`config.mk`:
```
export PLATFORM = ihp-sg13g2
export DESIGN_NAME = multi_strobe_gen
export DESIGN_NICKNAME = d
export VERILOG_FILES = /design/src/rtl/multi_strobe_gen_pkg.sv /design/src/rtl/multi_strobe_gen_phase_cmp.sv /design/src/rtl/multi_strobe_gen.sv
export SDC_FILE = /design/constraint.sdc
export NUM_CORES = 1
export LEC_CHECK = 0
export BUFFER_PORTS_ARGS = -buffer_cell sg13g2_buf_1
export CAP_MARGIN = 20
export CORE_ASPECT_RATIO = 2
export CORE_MARGIN = 35
export CORE_UTILIZATION = 55
export DETAILED_ROUTE_END_ITERATION = 8
export GPL_TIMING_DRIVEN = 0
export PLACE_DENSITY = 0.78
export SKIP_CTS_REPAIR_TIMING = 1
export SLEW_MARGIN = 20
export SYNTH_ARGS = -nofsm -noshare
export SYNTH_HDL_FRONTEND = slang
export SYNTH_SLANG_ARGS = --single-unit
```
`constraint.sdc`:
```
create_clock -name clk -period 1.9 [get_ports clk]
set_input_delay 0.095 -clock clk [delete_from_list [all_inputs] [get_ports clk]]
set_output_delay 0.095 -clock clk [all_outputs]
set_load 0.05 [all_outputs]
```
`src/rtl/multi_strobe_gen_pkg.sv`:
```
// Shared types and constants for the multi-channel sampling-strobe generator.
package multi_strobe_gen_pkg;

    typedef enum logic [1:0] {
        IDLE      = 2'd0,
        RUN_CONT  = 2'd1,
        RUN_BURST = 2'd2
    } state_t;

    localparam int   MIN_PERIOD = 2;
    localparam logic MODE_CONT  = 1'b0;
    localparam logic MODE_BURST = 1'b1;

endpackage

```
`src/rtl/multi_strobe_gen_phase_cmp.sv`:
```
// One strobe channel: registered one-shot when the shared counter hits this channel's phase.
module strobe_phase_cmp
    import multi_strobe_gen_pkg::*;
#(
    parameter int CNT_W = 16
) (
    input  logic             clk,
    input  logic             reset_n,
    input  logic             run,
    input  logic [CNT_W-1:0] cnt,
    input  logic [CNT_W-1:0] phase,
    output logic             strb
);

    always_ff @(posedge clk or negedge reset_n) begin
        if (!reset_n) strb <= 1'b0;
        else          strb <= run && (cnt == phase);
    end

endmodule

```
`src/rtl/multi_strobe_gen.sv`:
```
// Shared period counter driving NUM_CH phase-offset strobes, continuous or burst mode.
// Optional SYNC_IN_EN adds a sync_in port that forces a counter wrap while running.
module multi_strobe_gen
    import multi_strobe_gen_pkg::*;
#(
    parameter int NUM_CH         = 4,
    parameter int CNT_W          = 16,
    parameter int BURST_W        = 8,
    parameter int DEFAULT_PERIOD = 5000
) (
    input  logic                    clk,
    input  logic                    reset_n,
    input  logic                    enable,
    input  logic                    mode,
    input  logic                    start,
    input  logic [BURST_W-1:0]      burst_len,
    input  logic [CNT_W-1:0]        period,
    input  logic                    period_load,
    input  logic [NUM_CH*CNT_W-1:0] phase,
`ifdef SYNC_IN_EN
    input  logic                    sync_in,
`endif
    output logic [NUM_CH-1:0]       strb,
    output logic                    busy,
    output logic                    done,
    output logic                    period_err
);

    localparam logic [CNT_W-1:0]   MIN_P  = CNT_W'(MIN_PERIOD);
    localparam logic [CNT_W-1:0]   DEF_P  = CNT_W'(DEFAULT_PERIOD);
    localparam logic [BURST_W-1:0] LAST_B = BURST_W'(1);

    state_t             state, state_nx;
    logic [CNT_W-1:0]   cnt;
    logic [CNT_W-1:0]   active_period;
    logic [CNT_W-1:0]   shadow_period;
    logic               shadow_valid;
    logic [BURST_W-1:0] burst_cnt;
    logic               done_nx;

    logic running, sync_hit, wrap, period_ok, load_ok, strb_run;

    assign running   = (state != IDLE);
`ifdef SYNC_IN_EN
    assign sync_hit  = running && sync_in;
`else
    assign sync_hit  = 1'b0;
`endif
    assign wrap      = running && ((cnt == active_period - 1'b1) || sync_hit);
    assign period_ok = (period >= MIN_P);
    assign load_ok   = period_load && period_ok;
    // The edge that stops a continuous run must not launch a strobe.
    assign strb_run  = (state == RUN_BURST) || (state == RUN_CONT && enable);

    always_comb begin
        state_nx = state;
        done_nx  = 1'b0;
        case (state)
            IDLE: begin
                if (mode == MODE_CONT && enable)
                    state_nx = RUN_CONT;
                else if (mode == MODE_BURST && start && burst_len != '0)
                    state_nx = RUN_BURST;
            end
            RUN_CONT: begin
                if (!enable) state_nx = IDLE;
            end
            RUN_BURST: begin
                if (wrap && burst_cnt == LAST_B) begin
                    state_nx = IDLE;
                    done_nx  = 1'b1;
                end
            end
            default: state_nx = IDLE;
        endcase
    end

    always_ff @(posedge clk or negedge reset_n) begin
        if (!reset_n) begin
            state      <= IDLE;
            busy       <= 1'b0;
            done       <= 1'b0;
            period_err <= 1'b0;
            cnt        <= '0;
            burst_cnt  <= '0;
        end else begin
            state      <= state_nx;
            busy       <= (state_nx != IDLE);
            done       <= done_nx;
            period_err <= period_load && !period_ok;

            if (state == IDLE || state_nx == IDLE || wrap) cnt <= '0;
            else                                           cnt <= cnt + 1'b1;

            if (state == IDLE && state_nx == RUN_BURST) burst_cnt <= burst_len;
            else if (state == RUN_BURST && wrap)        burst_cnt <= burst_cnt - 1'b1;
        end
    end

    // A shadow still pending when a run stops is applied on the first IDLE cycle.
    always_ff @(posedge clk or negedge reset_n) begin
        if (!reset_n) begin
            active_period <= DEF_P;
            shadow_period <= DEF_P;
            shadow_valid  <= 1'b0;
        end else if (state == IDLE) begin
            if (load_ok) begin
                active_period <= period;
                shadow_valid  <= 1'b0;
            end else if (shadow_valid) begin
                active_period <= shadow_period;
                shadow_valid  <= 1'b0;
            end
        end else begin
            if (wrap && shadow_valid) begin
                active_period <= shadow_period;
                shadow_valid  <= 1'b0;
            end
            if (load_ok) begin
                shadow_period <= period;
                shadow_valid  <= 1'b1;
            end
        end
    end

    for (genvar i = 0; i < NUM_CH; i++) begin : g_ch
        strobe_phase_cmp #(.CNT_W(CNT_W)) u_cmp (
            .clk     (clk),
            .reset_n (reset_n),
            .run     (strb_run),
            .cnt     (cnt),
            .phase   (phase[i*CNT_W +: CNT_W]),
            .strb    (strb[i])
        );
    end

endmodule
```
`ihp-sg13g2_excerpts/config.mk`:
```
# Excerpt of ihp-sg13g2/config.mk
# A value set with ?= is a default, which the design's own settings replace.
export DONT_USE_CELLS += \
sg13g2_lgcp_1 \
sg13g2_sighold \
sg13g2_slgcp_1 \
sg13g2_dfrbp_2
export IO_PLACER_V ?= Metal2
export IO_PLACER_H ?= Metal3
export CORE_MARGIN ?= 17.5
export PLACE_DENSITY ?= 0.65
export MIN_ROUTING_LAYER    ?= Metal2
export MAX_ROUTING_LAYER    ?= Metal5
```
`ihp-sg13g2_excerpts/tech.lef`:
```
# Excerpt of ihp-sg13g2/lef/sg13g2_tech.lef
LAYER Metal1
  TYPE ROUTING ;
  DIRECTION HORIZONTAL ;
  PITCH 0.42 ;
  WIDTH 0.16 ;
END Metal1
LAYER Metal2
  TYPE ROUTING ;
  DIRECTION VERTICAL ;
  PITCH 0.48 ;
  WIDTH 0.20 ;
END Metal2
LAYER Metal3
  TYPE ROUTING ;
  DIRECTION HORIZONTAL ;
  PITCH 0.42 ;
  WIDTH 0.20 ;
END Metal3
LAYER Metal4
  TYPE ROUTING ;
  DIRECTION VERTICAL ;
  PITCH 0.48 ;
  WIDTH 0.20 ;
END Metal4
LAYER Metal5
  TYPE ROUTING ;
  DIRECTION HORIZONTAL ;
  PITCH 0.42 ;
  WIDTH 0.20 ;
END Metal5
# Excerpt of ihp-sg13g2/lef/sg13g2_stdcell.lef
SITE CoreSite
  CLASS CORE ;
  SIZE 0.48 BY 3.78 ;
END CoreSite
```
`ihp-sg13g2_excerpts/setRC.tcl`:
```
# Excerpt of ihp-sg13g2/setRC.tcl
# kohm/um and pF/um, for estimates until the routed wires are extracted.
set_layer_rc -layer Metal2 -resistance 2.53519E-03 -capacitance 1.69121E-04
set_layer_rc -layer Metal3 -resistance 1.54329E-03 -capacitance 1.82832E-04
set_layer_rc -layer Metal4 -resistance 6.31424E-04 -capacitance 1.66454E-04
set_layer_rc -layer Metal5 -resistance 6.84051E-04 -capacitance 8.57431E-05
set_wire_rc -signal -resistance 2.07259E-03 -capacitance 1.73072E-04
set_wire_rc -clock -resistance 2.48603E-03 -capacitance 1.44812E-04
```
`ihp-sg13g2_excerpts/cells.lib`:
```
/* Parts of the Liberty data used for synthesis and timing (excerpt, values as in the source). It
   holds, for a selection of cell families, the type with the most total area after synthesis of run
   1. It also covers part of the worst setup path after layout of run 1. Delay tables are given for
   some arcs of that path. Further tables are examples, with their first few index points only.
   Everything else is left out. */
/* ihp-sg13g2/lib/sg13g2_stdcell_typ_1p20V_25C.lib */
library (sg13g2_stdcell_typ_1p20V_25C) {
  delay_model : table_lookup;
  capacitive_load_unit (1,pf);
  leakage_power_unit : "1pW";
  time_unit : "1ns";
  voltage_unit : "1V";
  nom_temperature : 25;
  nom_voltage : 1.2;
  operating_conditions (sg13g2_stdcell_typ_1p20V_25C) {
    process : 1;
    temperature : 25;
    voltage : 1.2;
  }
  power_lut_template (POWER_7x7ds1) {
    variable_1 : input_transition_time;
    variable_2 : total_output_net_capacitance;
  }
  lu_table_template (TIMING_DELAY_7x7ds1) {
    variable_1 : input_net_transition;
    variable_2 : total_output_net_capacitance;
  }
  power_lut_template (passive_POWER_7x1ds1) {
    variable_1 : input_transition_time;
  }
  cell (sg13g2_dfrbpq_1) {
    area : 48.9888;
    cell_leakage_power : 510.516;
    pin (Q) {
      direction : "output";
      function : "IQ";
      timing () {
        related_pin : "CLK";
        timing_sense : non_unate;
        timing_type : rising_edge;
        cell_fall (TIMING_DELAY_7x7ds1) {
          index_1 ("0.0186, 0.0966, 0.174, 0.3294, 0.6408, 1.263, 2.5074");
          index_2 ("0.001, 0.0234, 0.039, 0.0648, 0.108, 0.18, 0.3");
          values ( \
            "0.154285, 0.209118, 0.243731, 0.300859, 0.396453, 0.555453, 0.820278", \
            "0.191894, 0.246853, 0.281603, 0.338701, 0.434144, 0.593605, 0.857955", \
            "0.217177, 0.272107, 0.306819, 0.363899, 0.459339, 0.618299, 0.883161", \
            "0.253708, 0.308658, 0.343414, 0.400468, 0.495945, 0.654813, 0.919667", \
            "0.304544, 0.359502, 0.394272, 0.451322, 0.546755, 0.705678, 0.97054", \
            "0.373717, 0.428682, 0.463415, 0.520528, 0.615938, 0.774976, 1.03977", \
            "0.460282, 0.51517, 0.549932, 0.607023, 0.702482, 0.861511, 1.12629" \
          );
        }
      }
    }
    pin (CLK) {
      direction : "input";
      capacitance : 0.00276968;
      internal_power () {
        rise_power (passive_POWER_7x1ds1) {
          index_1 ("0.0186, 0.0966");
          values ( \
            "0.0110468, 0.0106605" \
          );
        }
      }
    }
    pin (D) {
      direction : "input";
      capacitance : 0.00141962;
    }
    pin (RESET_B) {
      direction : "input";
      capacitance : 0.00508666;
    }
    ff (IQ,IQN) {
      clear : "RESET_B'";
      clocked_on : "CLK";
      next_state : "D";
    }
  }
  cell (sg13g2_nand3_1) {
    area : 9.072;
    cell_leakage_power : 87.1848;
    pin (Y) {
      direction : "output";
      function : "!(A*B*C)";
    }
    pin (A) {
      direction : "input";
      capacitance : 0.00287977;
    }
    pin (B) {
      direction : "input";
      capacitance : 0.00300949;
    }
    pin (C) {
      direction : "input";
      capacitance : 0.00297917;
    }
  }
  cell (sg13g2_nand4_1) {
    area : 10.8864;
    pin (Y) {
      direction : "output";
      function : "!(A*B*C*D)";
      timing () {
        related_pin : "A";
        timing_sense : negative_unate;
        timing_type : combinational;
        cell_fall (TIMING_DELAY_7x7ds1) {
          index_1 ("0.0186, 0.0966, 0.174, 0.3294, 0.6408, 1.263, 2.5074");
          index_2 ("0.001, 0.0234, 0.039, 0.0648, 0.108, 0.18, 0.3");
          values ( \
            "0.0571422, 0.23621, 0.358715, 0.560983, 0.899797, 1.46363, 2.40448", \
            "0.0832838, 0.269501, 0.392465, 0.595222, 0.934148, 1.49842, 2.43911", \
            "0.101703, 0.302745, 0.426483, 0.629321, 0.968394, 1.53301, 2.47339", \
            "0.128065, 0.362824, 0.492718, 0.69756, 1.03638, 1.60097, 2.54196", \
            "0.166688, 0.458366, 0.607765, 0.829731, 1.17673, 1.74079, 2.68016", \
            "0.222943, 0.598115, 0.783269, 1.04512, 1.43144, 2.02012, 2.9652", \
            "0.306275, 0.798252, 1.03454, 1.36326, 1.83016, 2.50546, 3.51282" \
          );
        }
      }
    }
    pin (A) {
      direction : "input";
      capacitance : 0.00287103;
    }
    pin (B) {
      direction : "input";
      capacitance : 0.00301034;
    }
    pin (C) {
      direction : "input";
      capacitance : 0.00302907;
    }
    pin (D) {
      direction : "input";
      capacitance : 0.00299934;
    }
  }
  cell (sg13g2_xor2_1) {
    area : 14.5152;
    cell_leakage_power : 184.817;
    pin (X) {
      direction : "output";
      function : "(A^B)";
      internal_power () {
        related_pin : "B";
        rise_power (POWER_7x7ds1) {
          index_1 ("0.0186, 0.0966");
          index_2 ("0.001, 0.0234, 0.039");
          values ( \
            "0.00742155, 0.00698425, 0.00675817", \
            "0.00669373, 0.00663575, 0.00648968" \
          );
        }
      }
    }
    pin (A) {
      direction : "input";
      capacitance : 0.00574527;
    }
    pin (B) {
      direction : "input";
      capacitance : 0.00513561;
    }
  }
}
```
The excerpt's cells in the synthesized netlist of run 1
{"cell_type": "dfrbpq_1", "n": 66, "total_area_um2": 3233.3}
{"cell_type": "xor2_1", "n": 68, "total_area_um2": 987.0}
{"cell_type": "nand3_1", "n": 32, "total_area_um2": 290.3}
{"cell_type": "nand4_1", "n": 19, "total_area_um2": 206.8}
{"cell_type": "other types (28)", "n": 313, "total_area_um2": 3110.9}
{"cell_type": "all cells", "n": 498, "total_area_um2": 7828.4}

Worst setup path after layout of run 1, arc by arc
With extracted wires. A load is pins plus wire; the timer also models wire resistance, so a delay can differ from the table's value at that load.
{"block": "layout_path_start", "path_type": "reg-to-reg", "launch_clock_arrival_ns": 0.2884}
{"cell_type": "dfrbpq_1", "pins": "CLK to Q", "edges": "rise to fall", "wire_delay_in_ns": 0.0000, "input_slew_ns": 0.0265, "output_load_pF": 0.0270, "cell_delay_ns": 0.2209}
{"cell_type": "nor3_2", "pins": "B to Y", "edges": "fall to rise", "wire_delay_in_ns": 0.0002, "input_slew_ns": 0.0885, "output_load_pF": 0.0127, "cell_delay_ns": 0.1400}
{"cell_type": "buf_8", "pins": "A to X", "edges": "rise to rise", "wire_delay_in_ns": 0.0002, "input_slew_ns": 0.1190, "output_load_pF": 0.0465, "cell_delay_ns": 0.1185}
{"cell_type": "nand4_1", "pins": "A to Y", "edges": "rise to fall", "wire_delay_in_ns": 0.0019, "input_slew_ns": 0.0392, "output_load_pF": 0.0126, "cell_delay_ns": 0.1573}
{"cell_type": "or4_1", "pins": "C to X", "edges": "fall to fall", "wire_delay_in_ns": 0.0002, "input_slew_ns": 0.1736, "output_load_pF": 0.0081, "cell_delay_ns": 0.2409}
{"cell_type": "a22oi_1", "pins": "A2 to Y", "edges": "fall to rise", "wire_delay_in_ns": 0.0001, "input_slew_ns": 0.0575, "output_load_pF": 0.0231, "cell_delay_ns": 0.2068}
{"cell_type": "nand4_1", "pins": "B to Y", "edges": "rise to fall", "wire_delay_in_ns": 0.0007, "input_slew_ns": 0.2233, "output_load_pF": 0.0063, "cell_delay_ns": 0.1723}
{"cell_type": "buf_4", "pins": "A to X", "edges": "fall to fall", "wire_delay_in_ns": 0.0001, "input_slew_ns": 0.1295, "output_load_pF": 0.0228, "cell_delay_ns": 0.1258}
{"cell_type": "a21o_1", "pins": "A2 to X", "edges": "fall to fall", "wire_delay_in_ns": 0.0005, "input_slew_ns": 0.0349, "output_load_pF": 0.0090, "cell_delay_ns": 0.1302}
{"cell_type": "buf_8", "pins": "A to X", "edges": "fall to fall", "wire_delay_in_ns": 0.0000, "input_slew_ns": 0.0440, "output_load_pF": 0.0409, "cell_delay_ns": 0.0891}
{"cell_type": "buf_16", "pins": "A to X", "edges": "fall to fall", "wire_delay_in_ns": 0.0005, "input_slew_ns": 0.0305, "output_load_pF": 0.0309, "cell_delay_ns": 0.0740}
{"cell_type": "buf_16", "pins": "A to X", "edges": "fall to fall", "wire_delay_in_ns": 0.0006, "input_slew_ns": 0.0220, "output_load_pF": 0.0401, "cell_delay_ns": 0.0715}
{"cell_type": "a22oi_1", "pins": "B2 to Y", "edges": "fall to rise", "wire_delay_in_ns": 0.0000, "input_slew_ns": 0.0232, "output_load_pF": 0.0036, "cell_delay_ns": 0.0659}
{"block": "layout_path_end", "arrival_time_ns": 2.1066, "required_time_ns": 2.0629, "slack_ns": -0.0438}

==> reports/qor.txt, run 1 <==
Initial DRC count: 326
DRT Wirelength: 20,570 µm
Final Cycle Share: 1.023
Failing checks: fanout limit, setup timing
Placer Congestion: 0.5870
Clock skew: 11.09 ps
Slowest library cell on the worst path: or4_1
CTS buffer count: 17
Metal3 Track Usage GR: 0.1136
Post-route ant nets: 0
Internal power: 4511 µW
Kind of critical path: reg2reg
Post-layout total power: 6078 µW
Total GRT Usage: 0.07236
Sw frac: 0.2578
Max-slew violation count: 0
Worst hold slack: 13.64 ps
P&R area growth vs syn: 27.02%
Starting Density: 0.5734
Largest family of logic cells by synthesized area: simple AND/OR/NAND/NOR gates
Synthesized area: 7829 µm²
Final hold vios: 0
Comb power frac: 0.268
Max-cap violations: 0
Largest net degree at the start of global routing: 17
R2r startpoint: active_period[0]
GRT Metal4 Usage: 0.004960
Metal4 wire length: 1346 µm
Initial DRT Pass Iterations: 4
Max-fanout violation count: 1
Min-delay worst type: in2reg
Slew margin rel.: 0.8732
Register clock-pin slew on the reported worst setup and hold paths: 30 ps
Root buf cell: buf_8
Average wire per cell in the routed design: 30.33 µm
# clock sinks: 66
Crit-path max FO: 8
Port-buffer cells: 100
Gr ovfl total: 0
Distinct cells, synth: 32
Final setup viols: 9
Chip Width: 154.4 µm
Synth Warn #: 1
CP Cell Sequence: nor3_2 > buf_8 > nand4_1 > or4_1 > a22oi_1 > nand4_1 > buf_4 > a21o_1 > buf_8 > buf_16 > buf_16 > a22oi_1
Placed insts: 625
Layout cell share with drive strength beyond 1: 0.07817
Nets: 760
Switching pwr: 1567 µW
Delay of the slowest critical-path stage: 240 ps
Core area: 13,650 µm²
CP Launch Point: active_period[0]
Via-to-Cell Ratio: 6.333
Die Y: 238.7 µm
Post-Layout Cell Count: 678
RSZ-0062 raised after global routing: true
TAP cells: 0
Status: complete, but fails checks
Vias: 4,294
Worst Max-Slew Pin Slew: 318.0 ps
I/O pin count: 101
First-pass GRT wire length: 29,320 µm
Vias in the first global route: 4,011
Metal2 WL: 9993 µm
F_max: 0.5145 GHz
Post-synthesis register bit count: 66
Simple-gate share of the synthesized area: 0.2383
PD cells: 611.1 nW/µm²
Syn_nets: 592
Complex-gate fraction of the synthesized area: 0.08033
Clock buffer depth: 2
Number of antenna violations at the first check in global routing: 0
Mux cell area share after synthesis: 0.03245
Setup ws final: -43.76 ps
Antenna diodes: 0
Crit. End Element: flop
Register area share after synthesis: 0.4130
Die area: 36,850 µm²
DP Worst Slack: -282.2 ps
Critical path buffers and inverters: 5
Hold Path Origin: burst_len[4]
Detailed Place HPWL: 16,320 µm
Syn Area/Cell: 15.72 µm²
CTS tree: built
Crit path max-delay family: simple AND/OR/NAND/NOR gates
Clk pwr share: 0.294
Required time of the critical path: 2060 ps
Seq pwr share: 0.439
Mapped Cells: 498
Setup crit start kind: flop
Metal3 routed WL: 9225 µm
FP Rows: 43
H-tree levels: 4
GRT busiest layer: Metal2
XOR/XNOR Fraction of Synth Area: 0.1761
Metal2 Use GR: 0.1775
Leak: 0.3019 µW
Arrival time at the worst endpoint: 2110 ps
Worst-Skew Late Latency: 300 ps
Worst vdd ir: 5.449 mV
# DRC: 0
Tmin final: 1944 ps
[power by group through the flow]
stage | clock network (µW) | logic, µW | registers [µW]
after floorplan | 0 | 1040 | 2630
after global placement | 0 | 1320 | 2650
after detailed placement | 0 | 1420 | 2670
after CTS | 1810 | 1440 | 2650
after global routing | 1870 | 1770 | 2700
final | 1790 | 1630 | 2670
[cells in the mapped netlist]
master,number,area (µm²)
xor2_1,68,987.0
dfrbpq_1,66,3233
nand2_1,36,261.3
buf_1,32,232.2
nand3_1,32,290.3
nor2_1,31,225.0
o21ai_1,29,263.1
xnor2_1,27,391.9
a22oi_1,20,217.0
nand4_1,19,206.8
inv_1,18,97.98
nor4_1,17,185.1
or2_1,17,154.2
mux2_1,14,254.0
a21oi_1,9,81.65
buf_2,7,63.50
nand2b_1,7,63.50
nor2b_1,7,63.50
nor3_1,7,63.50
nand3b_1,5,63.50
or3_1,5,63.50
and3_1,4,50.80
and4_1,4,58.06
a21o_1,3,38.10
and2_1,3,27.22
a221oi_1,2,29.03
buf_4,2,29.03
nand2_2,2,21.77
or4_1,2,29.03
buf_16,1,45.36
nor3_2,1,16.33
nor4_2,1,21.77
[metal layers]
layer / part of all wire / vias up
Metal5: 0 / -
Metal4: 0.065 / 0
Metal3: 0.45 / 172
Metal2: 0.49 / 2005
Metal1: - / 2117
[placed cells by master (no fill, tap or decap), types with 2 or more instances in the layout]
| master | netlist | routed |
|---|---|---|
| nand3_1 | 32 | 32 |
| xnor2_1 | 27 | 27 |
| buf_1 | 32 | 160 |
| nand2b_1 | 7 | 7 |
| xor2_1 | 68 | 68 |
| nand4_1 | 19 | 19 |
| nor2b_1 | 7 | 6 |
| nor3_2 | 1 | 2 |
| buf_16 | 1 | 18 |
| and2_1 | 3 | 3 |
| buf_8 | 0 | 4 |
| a221oi_1 | 2 | 2 |
| nand3b_1 | 5 | 5 |
| a21o_1 | 3 | 3 |
| dlygate4sd3_1 | 0 | 6 |
| or2_1 | 17 | 17 |
| a22oi_1 | 20 | 20 |
| buf_4 | 2 | 7 |
| nor2_1 | 31 | 31 |
| nand2_2 | 2 | 2 |
| a21oi_1 | 9 | 9 |
| or4_1 | 2 | 2 |
| dfrbpq_2 | 0 | 4 |
| nand2_1 | 36 | 36 |
| dfrbpq_1 | 66 | 62 |
| o21ai_1 | 29 | 29 |
| nor4_1 | 17 | 17 |
| buf_2 | 7 | 13 |
| inv_1 | 18 | 32 |
| or3_1 | 5 | 5 |
| mux2_1 | 14 | 14 |
| and4_1 | 4 | 3 |
| nor3_1 | 7 | 6 |
| and3_1 | 4 | 4 |
[path summary, 6_finish.rpt]
| check | depth (start not counted) | to | slack [ps] |
|---|---|---|---|
| min in group asynchronous | 2 | state[1] | 240 |
| max in group asynchronous | 4 | shadow_period[10] | 1090 |
| setup / recovery | 12 | active_period[14] | -40 |
| hold reg to reg | 2 | shadow_period[9] | 280 |
| hold / removal | 3 | burst_cnt[4] | 10 |
| setup reg to reg | 12 | active_period[14] | -40 |
[worst reg2reg max path, stage by stage, from the launching register on]
cell and delay [ps]:
dfrbpq_1 220, nor3_2 140, buf_8 120, nand4_1 160, or4_1 240, a22oi_1 210, nand4_1 170, buf_4 130
a21o_1 130, buf_8 90, buf_16 70, buf_16 70, a22oi_1 70
[through the flow]
step / setup TNS (ps) / utilization / instance area, µm²
final: -310.6 / 0.7284 / 9945
after global routing: -1560 / 0.7284 / 9945
after CTS: -4631 / 0.7014 / 9576
after detailed placement: -3882 / 0.6409 / 8751
after global placement: -408.2 / 0.6266 / 8555
after floorplan: 0 / - / 7829
[state kept, by name (all words and copies together) (netlist names)]
name and flops:
active_period 16, burst_cnt 8, busy 1, cnt 16
done 1, g_ch.u_cmp.strb 4, period_err 1, shadow_period 16
shadow_valid 1, state 2
[logic make-up (layout without fill, tap and decap cells)]
kind of cell              count (synthesis)  in the layout
and+or+nand+nor                         200            200
xor gates and xnor gates                 95             95
DFF                                      66             66
AOI/OAI and AO/OA                        63             63
buffers and inverters                    60            240
muxes                                    14             14
[final cells by class]
cell class                 count  area, µm²
clock inverter                14      76.20
clock buffer                  17      749.3
multi-input combinational    372       4140
timing repair buffer         151       1236
fill                         631       3709
sequential                    66       3241
inverter                      18      97.98
buffer                        40      404.6
Note: power is estimated with default switching activity, not from simulation.
==> run 2, diff against run 1 <==
--- a/config.mk
+++ b/config.mk
@@ -8,7 +8,6 @@
 export BUFFER_PORTS_ARGS = -buffer_cell sg13g2_buf_1
 export CAP_MARGIN = 20
 export CORE_ASPECT_RATIO = 2
-export CORE_MARGIN = 35
 export CORE_UTILIZATION = 55
 export DETAILED_ROUTE_END_ITERATION = 8
 export GPL_TIMING_DRIVEN = 0
==> reports/qor.txt, run 2 (synthesized netlist as in run 1, its figures left out) <==
Status: complete, but fails checks
Failing checks: hold timing, fanout limit, setup timing
Most frequent cells in the layout: 173 x buf_1, 68 x xor2_1, 61 x dfrbpq_1
R2r startpoint: active_period[2]
I/O pin count: 101
Kind of critical path: reg2reg
Required time of the critical path: 2060 ps
R2R setup slack: -50 ps
Average wire per cell in the routed design: 26.80 µm
Number of antenna violations at the first check in global routing: 0
Max-slew violation count: 0
# clock sinks: 66
Layout cell share with drive strength beyond 1: 0.07983
GRT busiest layer: Metal2
Min-delay worst type: in2reg
# DRC: 0
Final hold vios: 1
Initial DRC count: 316
Port-buffer cells: 100
FP Rows: 44
Register clock-pin slew on the reported worst setup and hold paths: 30 ps
Root buf cell: buf_8
Gr ovfl total: 0
Worst hold slack: -7.157 ps
Final setup viols: 8
Worst Hold Depth: 3
Worst Max-Slew Pin Slew: 297.3 ps
Die Y: 203.7 µm
Placer Congestion: 0.5161
Hold Path Origin: period_load
Detailed Place HPWL: 14,340 µm
Post-Layout Cell Count: 689
TAP cells: 0
Nets: 771
Clock skew: 7.579 ps
Post-route cell area: 10,010 µm²
Clock buffer depth: 2
Dpl cell area: 8758 µm²
Commonest non-fill, non-tap cell in the layout: buf_1
Vias: 4,308
Die area: 24,320 µm²
Metal2 WL: 9932 µm
Largest registers: active_period: 16 flops, cnt: 16 flops, shadow_period: 16 flops
DRT Wirelength: 18,470 µm
Metal4 wire length: 1592 µm
Vias in the first global route: 4,006
Worst-case reg-to-reg path depth: 11
Core area: 13,970 µm²
Antenna diodes: 0
RSZ-0062 raised after global routing: true
Setup TNS Final: -194.0 ps
Tmin final: 1951 ps
GRT Metal4 Usage: 0.01456
Worst vdd ir: 9.699 mV
Slew margin rel.: 0.8814
Max-fanout violation count: 1
Largest net degree at the start of global routing: 17
Total GRT Usage: 0.1033
P&R area growth vs syn: 27.88%
Filler cells: 635
Leak: 0.3206 µW
Setup ws final: -50.97 ps
CTS tree: built
FF-to-FF End: active_period[11]
Worst-Skew Late Latency: 290 ps
Setup crit start kind: flop
Metal2 Use GR: 0.2813
Crit. End Element: flop
Chip Width: 119.4 µm
Max-cap violations: 0
Metal3 routed WL: 6937 µm
Final Cycle Share: 1.027
PD cells: 610.5 nW/µm²
Metal3 Track Usage GR: 0.1346
Placed insts: 626
Starting Density: 0.5604
Crit-path max FO: 8
F_max: 0.5126 GHz
First-pass GRT wire length: 27,480 µm
Post-route ant nets: 0
Worst Hold End: period_err
Initial DRT Pass Iterations: 5
CTS buffer count: 17
Arrival time at the worst endpoint: 2110 ps
Via-to-Cell Ratio: 6.253
H-tree levels: 4
DP Worst Slack: -239.2 ps
run 2: area by class of cell:
type	instances	area, µm²	share of cell area
repair buffers	164	1325	0.1323
plain buffers	38	377.4	0.03769
multi-input cells	372	4144	0.4139
flip-flops and latches	66	3242	0.3238
clock buffers	17	749.3	0.07485
clock inverters	14	76.20	0.007611
inverters	18	97.98	0.009786
run 2: stage by stage:
step             util  power (µW)
2_1_floorplan       -        3663
3_3_place_gp   0.6123        3974
3_5_place_dp   0.6269        4082
4_1_cts        0.6860        5907
5_1_grt        0.7166        6388
6_report       0.7166        6112
run 2: worst max path at each step:
stage / start / cells past startpoint / slack (ps) / endpoint
2_1_floorplan: cnt[10] / 11 / 270 / active_period[10]
3_3_place_gp: cnt[10] / 11 / -10 / active_period[13]
3_5_place_dp: cnt[9] / 13 / -240 / active_period[7]
4_1_cts: cnt[9] / 13 / -300 / active_period[11]
5_1_grt: cnt[15] / 12 / -120 / active_period[11]
6_report: active_period[2] / 11 / -50 / active_period[11]
run 2: power breakdown:
group | internal [µW] | switching, µW | total, µW
combinational | 802 | 859 | 1660
sequential | 2460 | 199 | 2660
clock | 1280 | 510 | 1790
run 2: metal layers:
metal / share of wire / vias to the layer above
Metal1: - / 2134
Metal2: 0.54 / 1972
Metal3: 0.38 / 200
Metal4: 0.086 / 2
Metal5: 0.00027 / -
run 2: critical path: stages (launching register included):
cell and delay (ps):
dfrbpq_2 190, nor3_2 190, nand4_1 220, or4_1 260
a22oi_1 210, nand4_1 150, buf_4 120, a21o_1 140
buf_8 100, buf_16 70, buf_16 70, a22oi_1 90
